## config.mk

```make
export PLATFORM = asap7
export DESIGN_NAME = fetch_stage
export DESIGN_NICKNAME = d
export VERILOG_FILES = /design/src/rtl/fetch_stage_pkg.sv /design/src/rtl/fetch_stage_ifid_reg.sv /design/src/rtl/fetch_stage.sv
export SDC_FILE = /design/constraint.sdc
export NUM_CORES = 1
export LEC_CHECK = 0
export BUFFER_PORTS_ARGS = -buffer_cell BUFx3_ASAP7_75t_R
export CAP_MARGIN = 0
export CELL_PAD_IN_SITES_DETAIL_PLACEMENT = 1
export CELL_PAD_IN_SITES_GLOBAL_PLACEMENT = 1
export CORE_AREA = 1.5 1.5 18.8 19
export CORNER = TC
export DETAILED_ROUTE_END_ITERATION = 7
export DIE_AREA = 0 0 20.3 20.5
export PLACE_DENSITY = 0.68
export SYNTH_ARGS = -nofsm -noshare
export SYNTH_HDL_FRONTEND = slang
export SYNTH_SLANG_ARGS = --single-unit
```

## constraint.sdc

```tcl
# times in ps, capacitances in fF
create_clock -name clk -period 930 [get_ports clk]
set_input_delay 186 -clock clk [delete_from_list [all_inputs] [get_ports clk]]
set_output_delay 186 -clock clk [all_outputs]
set_load 0.5 [all_outputs]
```

## src/rtl/fetch_stage_pkg.sv

```systemverilog
// Shared CPU definitions: instruction width, word addressing and the
// IF/ID bundle reused by later pipeline stages.
package cpu_defs;

  localparam int INSTR_W    = 32;
  localparam int WORD_SHIFT = 2;

  // Bubble encoding: sll $0,$0,0
  localparam logic [INSTR_W-1:0] NOP_WORD = 32'h0000_0000;

  typedef struct packed {
    logic [INSTR_W-1:0] pc4;
    logic [INSTR_W-1:0] instr;
    logic               valid;
  } ifid_t;

endpackage

```

## src/rtl/fetch_stage_ifid_reg.sv

```systemverilog
// Generic pipeline register with hold and bubble controls.
// A flush turns the slot into a bubble but keeps pc4.
module ifid_reg
  import cpu_defs::*;
#(
  parameter logic [INSTR_W-1:0] NOP = NOP_WORD
) (
  input  logic  clk,
  input  logic  rst,
  input  logic  hold,
  input  logic  flush,
  input  ifid_t d,
  output ifid_t q
);

  ifid_t slot_q;

  // Flush wins over hold so a redirect always inserts exactly one bubble.
  always_ff @(posedge clk) begin
    if (rst) begin
      slot_q.pc4   <= '0;
      slot_q.instr <= NOP;
      slot_q.valid <= 1'b0;
    end else if (flush) begin
      slot_q.instr <= NOP;
      slot_q.valid <= 1'b0;
    end else if (!hold) begin
      slot_q <= d;
    end
  end

  assign q = slot_q;

endmodule

```

## src/rtl/fetch_stage.sv

```systemverilog
// Instruction fetch: PC register, next-PC selection, fault detection and
// the IF/ID register. imem_addr comes straight from the PC flop.
module fetch_stage
  import cpu_defs::*;
#(
  parameter logic [INSTR_W-1:0] RESET_PC   = 32'h0000_0000,
  parameter int                 IMEM_WORDS = 128,
  parameter logic [INSTR_W-1:0] NOP_WORD   = cpu_defs::NOP_WORD
) (
  input  logic               clk,
  input  logic               rst,
  input  logic               stall,
  input  logic               redirect,
  input  logic [INSTR_W-1:0] redirect_pc,
  output logic [INSTR_W-1:0] imem_addr,
  input  logic [INSTR_W-1:0] imem_instr,
  output logic [INSTR_W-1:0] ifid_pc4,
  output logic [INSTR_W-1:0] ifid_instr,
  output logic               ifid_valid,
  output logic [INSTR_W-1:0] fetch_count,
  output logic               fetch_fault
);

  // Byte bound held in 33 bits so a full 4 GiB memory still compares correctly.
  localparam logic [INSTR_W:0] IMEM_BYTES = (INSTR_W+1)'(IMEM_WORDS) << WORD_SHIFT;
  localparam logic [INSTR_W-1:0] WORD_MASK = ~((INSTR_W'(1) << WORD_SHIFT) - INSTR_W'(1));

  logic [INSTR_W-1:0] pc_q, pc_d;
  logic [INSTR_W-1:0] count_q, count_d;
  logic               fault_q, fault_d;
  logic [INSTR_W-1:0] pc_plus4;
  logic               bad_fetch;
  logic               advance;
  ifid_t              fetch_d, ifid_q;

  assign pc_plus4  = pc_q + 32'd4;
  assign bad_fetch = ((pc_q & ~WORD_MASK) != '0) || ({1'b0, pc_q} >= IMEM_BYTES);
  assign advance   = !redirect && !stall;

  // Next-state selection; redirect overrides stall and is force-aligned.
  always_comb begin
    pc_d    = pc_q;
    count_d = count_q;
    fault_d = fault_q;
    if (redirect) begin
      pc_d = redirect_pc & WORD_MASK;
    end else if (!stall) begin
      pc_d = pc_plus4;
      if (bad_fetch) begin
        fault_d = 1'b1;
      end else begin
        count_d = count_q + 32'd1;
      end
    end
  end

  // PC, commit counter and sticky fault flag.
  always_ff @(posedge clk) begin
    if (rst) begin
      pc_q    <= RESET_PC;
      count_q <= '0;
      fault_q <= 1'b0;
    end else begin
      pc_q    <= pc_d;
      count_q <= count_d;
      fault_q <= fault_d;
    end
  end

  // Word presented to IF/ID; a bad fetch becomes a bubble.
  always_comb begin
    fetch_d.pc4   = pc_plus4;
    fetch_d.instr = bad_fetch ? NOP_WORD : imem_instr;
    fetch_d.valid = !bad_fetch;
  end

  ifid_reg #(.NOP(NOP_WORD)) u_ifid (
    .clk   (clk),
    .rst   (rst),
    .hold  (stall),
    .flush (redirect),
    .d     (fetch_d),
    .q     (ifid_q)
  );

  assign imem_addr   = pc_q;
  assign ifid_pc4    = ifid_q.pc4;
  assign ifid_instr  = ifid_q.instr;
  assign ifid_valid  = ifid_q.valid;
  assign fetch_count = count_q;
  assign fetch_fault = fault_q;

endmodule

```

### Yosys cells after proc, flatten, opt, wreduce, memory -nomap -nowiden

Cells that the tools add are included.

| cells by class | value |
|---|---|
| $add $sub $neg | 2 |
| reductions and logical operators | 7 |
| order comparisons | 1 |
| equality and inequality tests | 1 |
| muxes and demuxes | 3 |
| bitwise gates (word level) | 3 |

Operators with widths:

| kind | number |
|---|---|
| 32-bit 2-to-1 mux | 3 |
| 32-bit by 1-bit adder with 32-bit output (second input constant) | 1 |
| 32-bit by 3-bit adder with 32-bit output (second input constant) | 1 |
| 32-bit by 10-bit greater-or-equal comparator with 1-bit output (second input constant) | 1 |
| 32-bit nonzero test | 1 |
| 3-bit AND reduction | 2 |
| 1-bit inverter | 3 |
| 2-bit by 1-bit inequality test with 1-bit output (second input constant) | 1 |
| 2-bit AND reduction | 1 |
| 2-bit OR reduction | 1 |
| 1-bit logical NOT | 1 |
| 1-bit logical OR | 1 |

| word-level totals | value |
|---|---|
| input port bits | 68 |
| register bits after elaboration | 130 |
| output and inout port bits | 130 |
| logic and storage cells | 24 |

### Logic depth before layout (Yosys ltp)

| depth | value |
|---|---|
| depth after elaboration | 4 |
| mapped depth | 9 |
| mapped depth without buffers | 6 |

### Modules after synthesis

Synthesis repeated with hierarchy kept, for this count alone.

| second synthesis, totals | value |
|---|---|
| cells, all modules | 779 |
| area total of the unflattened synthesis | 96.724 um2 |

Modules (own cells, without submodules):

| module | area each (um2) | cells each | seq. area each (um2) | times used |
|---|---|---|---|---|
| fetch_stage | 58.655 | 492 | 18.371 | 1 |
| ifid_reg | 38.068 | 287 | 18.954 | 1 |

### Worst setup path after synthesis

OpenSTA, ideal clock, no wires.

| path | value |
|---|---|
| kind | input-to-reg |
| from | input stall |
| to | register count_q[11], in the netlist fetch_count[11] |
| arrival | 398.0 ps |
| data required time | 909.7 ps |
| buffers on the path | 2 |
| setup time | 20.3 ps |
| stages on the path | 7 |
| path slack | 511.7 ps |
| cells stage by stage | OR2x2 -> OR4x1 -> BUFx2 -> BUFx3 -> OR5x1 -> NAND2x1 -> AND3x1 |

| between the ends | value |
|---|---|
| longest elaborated chain between the ends | 2 |

RTL lines:

| item | line | source |
|---|---|---|
| start, declared | fetch_stage.sv:12 | `input logic stall,` |
| 1-bit inverter (no line) | -- |  |
| 3-bit AND reduction (no line) | -- |  |
| end signal, assigned | fetch_stage.sv:65 | `count_q <= count_d;` |
| end, declared | fetch_stage.sv:29 | `logic [INSTR_W-1:0] count_q, count_d;` |

No other way between the ends.
A chain may end at the register's enable or synchronous reset.

### Final worst setup path

| path | value |
|---|---|
| from | input redirect |
| to | register count_q[31], in the netlist fetch_count[31] |

| between the ends | value |
|---|---|
| longest elaborated chain between the ends | 2 |

RTL lines:

| item | line | source |
|---|---|---|
| start, declared | fetch_stage.sv:13 | `input logic redirect,` |
| 1-bit inverter (no line) | -- |  |
| 3-bit AND reduction (no line) | -- |  |

No other way between the ends.

==> reports/results.ini <==
[layout]
fin_nets=1016
post-route-util=0.390
seq_area_um2=36.7
syn_to_final_growth_pct=24.2
stdcell_area_um2=117
fillers=1923
diodes=0
drive_gt1_frac=0.381
multiInputGateArea_um2=47.5
finalNonFillerCells=1089

[clocking]
cts_tree=done
cts.reportedPaths.clkPinSlew_ps=16
clock_path_buffers=2
cts_resized=0
post-cts-setup-buffer-count=0
cts_sinks=126
cts_made_buffers=17
cts-root-buf=BUFx4
clock_latency_ps=84
htree_levels=4
ctsHoldBuffers=0

[yosys]
synthCells=784
syn_avg_cell_area_um2=0.120
synth-seq-area-share=0.391
synth_area_leaders=DFFHQNx1, AND2x2, AND3x1, INVx1, AO21x1
synth_cell_type_count=30
synth_compound_area_frac=0.165
yosys.area_share.simple=0.286
ys_ff_latch=126
ys.flop_type=DFFHQNx1
synth_most_common_cell=INVx1
synth_adder_area_share=0
synth_comb_area_leader=simple AND/OR/NAND/NOR gates
synth-xor-area-share=0.0548
synthDominantCellAreaShare=0.391
synthTopCellsByCount=INVx1, DFFHQNx1, AND2x2, AND3x1, AO21x1
ys_warn_count=1
syn-cell-area_um2=93.9
synthArstFlopShare=0
yosys.area.top_type=DFFHQNx1

[global_route]
grt_max_degree=60
grt_pass1_vias=7217
track_usage=0.0720
grt_pass1_wl_mm=3.78
gr-total-overflow=0

[sta]
worst-slew-pin-transition_ps=260
period_share=0.595
rsz0062_at_grt=false
setup_slack_ps=376
finalSetupViolCount=0
finClkSkew_ps=6.05
timing.final.crit_period_ps=554
timing.fmax_mhz=1810
maxSlewHeadroom=0.187
slew_violations=0
holdWs_ps=52.4
final.setup.tns_ps=0
hold_viol=0

[drt]
antenna_left=0
wl_m2_um=997
firstDrtPassIters=4
drt-wirelength-per-cell_um=2.30
dr_wl_m3_mm=1.14
num_vias=7233
wl_m4_um=212
vias_per_cell=6.64
wl_mm=2.50
drt_iter0_drc=132
drc_errors=0

[floorplan]
pin_count=198
core_area_um2=299
dieArea_um2=416
rows=64
fp.dieH_um=20.5
start_util=0.314
die_x_um=20.3

[setup_path]
crit_required_ps=994
path_cells=BUFx3 -> OR2x2 -> OR4x1 -> OR5x1 -> OAI21x1 -> AND3x2
critical-path-slowest-cell=OR4x1
crit_fanout=38
startpoint_type=primary input
critPathCaptureType=register
cpPeakStageDelay_ps=121
crit_arrival_ps=617
crit_type=primary input to register

[placement]
hpwl_mm=1.83
io_buffer_count=191
dp.cells=1057
place_congestion=0.535
placement.cell_area_um2=111
place_ws_ps=297

[pwr]
p_per_area_mw_per_mm2=3410
peakVddDrop_mv=0.913
p_leak_nw=122
total_power_mw=0.397

[min_path]
hold_class=register to register

[run]
maxCapViolCount=0

[run_status]
status=finished clean

## report_power, final
group	total, mW	switching, mW	internal [mW]
Sequential	0.170	0.00460	0.165
Clock	0.188	0.0732	0.115
Combinational	0.0389	0.0191	0.0198
## path summary, 6_finish.rpt
kind	start	endpoint	slack, ps	cells after the start
hold reg to reg	u_ifid.q[59]$_SDFFE_PP0P_	u_ifid.q[59]$_SDFFE_PP0P_	52	1
hold / removal	u_ifid.q[59]$_SDFFE_PP0P_	u_ifid.q[59]$_SDFFE_PP0P_	52	1
setup reg to reg	imem_addr[14]$_SDFFE_PP0P_	fetch_count[31]$_SDFFE_PP0P_	483	6
setup / recovery	redirect	fetch_count[31]$_SDFFE_PP0P_	376	6
## worst max-delay path: cells and delay by family
| family | cells | cell delay [ps] |
|---|---|---|
| simple gates | 4 | 333 |
| buf+inv | 1 | 50 |
| compound gates | 1 | 23 |
## layer usage
metal,vias up,GRT usage,part of all wire
M1,2901,-,-
M2,3841,0.153,0.40
M3,352,0.142,0.46
M4,139,0.0316,0.085
M5,0,0.0259,0.060
M6,0,0,0
M7,-,0,0
## state kept, by name, indices dropped and copies added, names as in the netlist
register     flops
imem_addr       30
fetch_count     32
fetch_fault      1
u_ifid.q        63
## layout by cell type, fill, tap and decap left out, types with 2 or more instances in the layout
cell type | Yosys | layout
AOI21x1 | 18 | 18
OR3x1 | 50 | 50
NAND3x1 | 3 | 3
OA211x2 | 6 | 6
AND3x1 | 66 | 66
INVx3 | 0 | 3
INVx6 | 0 | 3
INVx5 | 0 | 2
XNOR2x2 | 31 | 31
BUFx3 | 1 | 194
OAI21x1 | 34 | 34
AO21x1 | 58 | 58
OR5x1 | 8 | 8
AND3x2 | 4 | 4
NAND2x1 | 26 | 26
DFFHQNx1 | 126 | 126
AND2x2 | 66 | 66
BUFx24 | 0 | 2
OA21x2 | 15 | 15
BUFx10 | 0 | 18
OR2x2 | 15 | 15
OR4x1 | 28 | 28
INVx1 | 131 | 130
OAI22x1 | 4 | 4
AND4x1 | 5 | 5
TIELOx1 | 1 | 4
AO32x1 | 11 | 11
BUFx4f | 0 | 2
OR3x2 | 2 | 2
NOR2x1 | 20 | 20
## cell type report
type / count / share of cell area
sequential: 126 / 0.315
tie: 4 / 0.00150
multi-input combinational: 474 / 0.407
clock buffer: 24 / 0.0425
timing repair buffer: 194 / 0.146
inverter: 131 / 0.0493
tap: 128 / 0.0320
clock inverter: 8 / 0.00663
## kinds of logic after synthesis
group	Yosys count
flip-flops	126
buffers and inverters	183
XOR/XNOR	32
AO/OA/AOI/OAI	148
other	1
AND/OR/NAND/NOR	294
(Power assumes the default switching activity.)
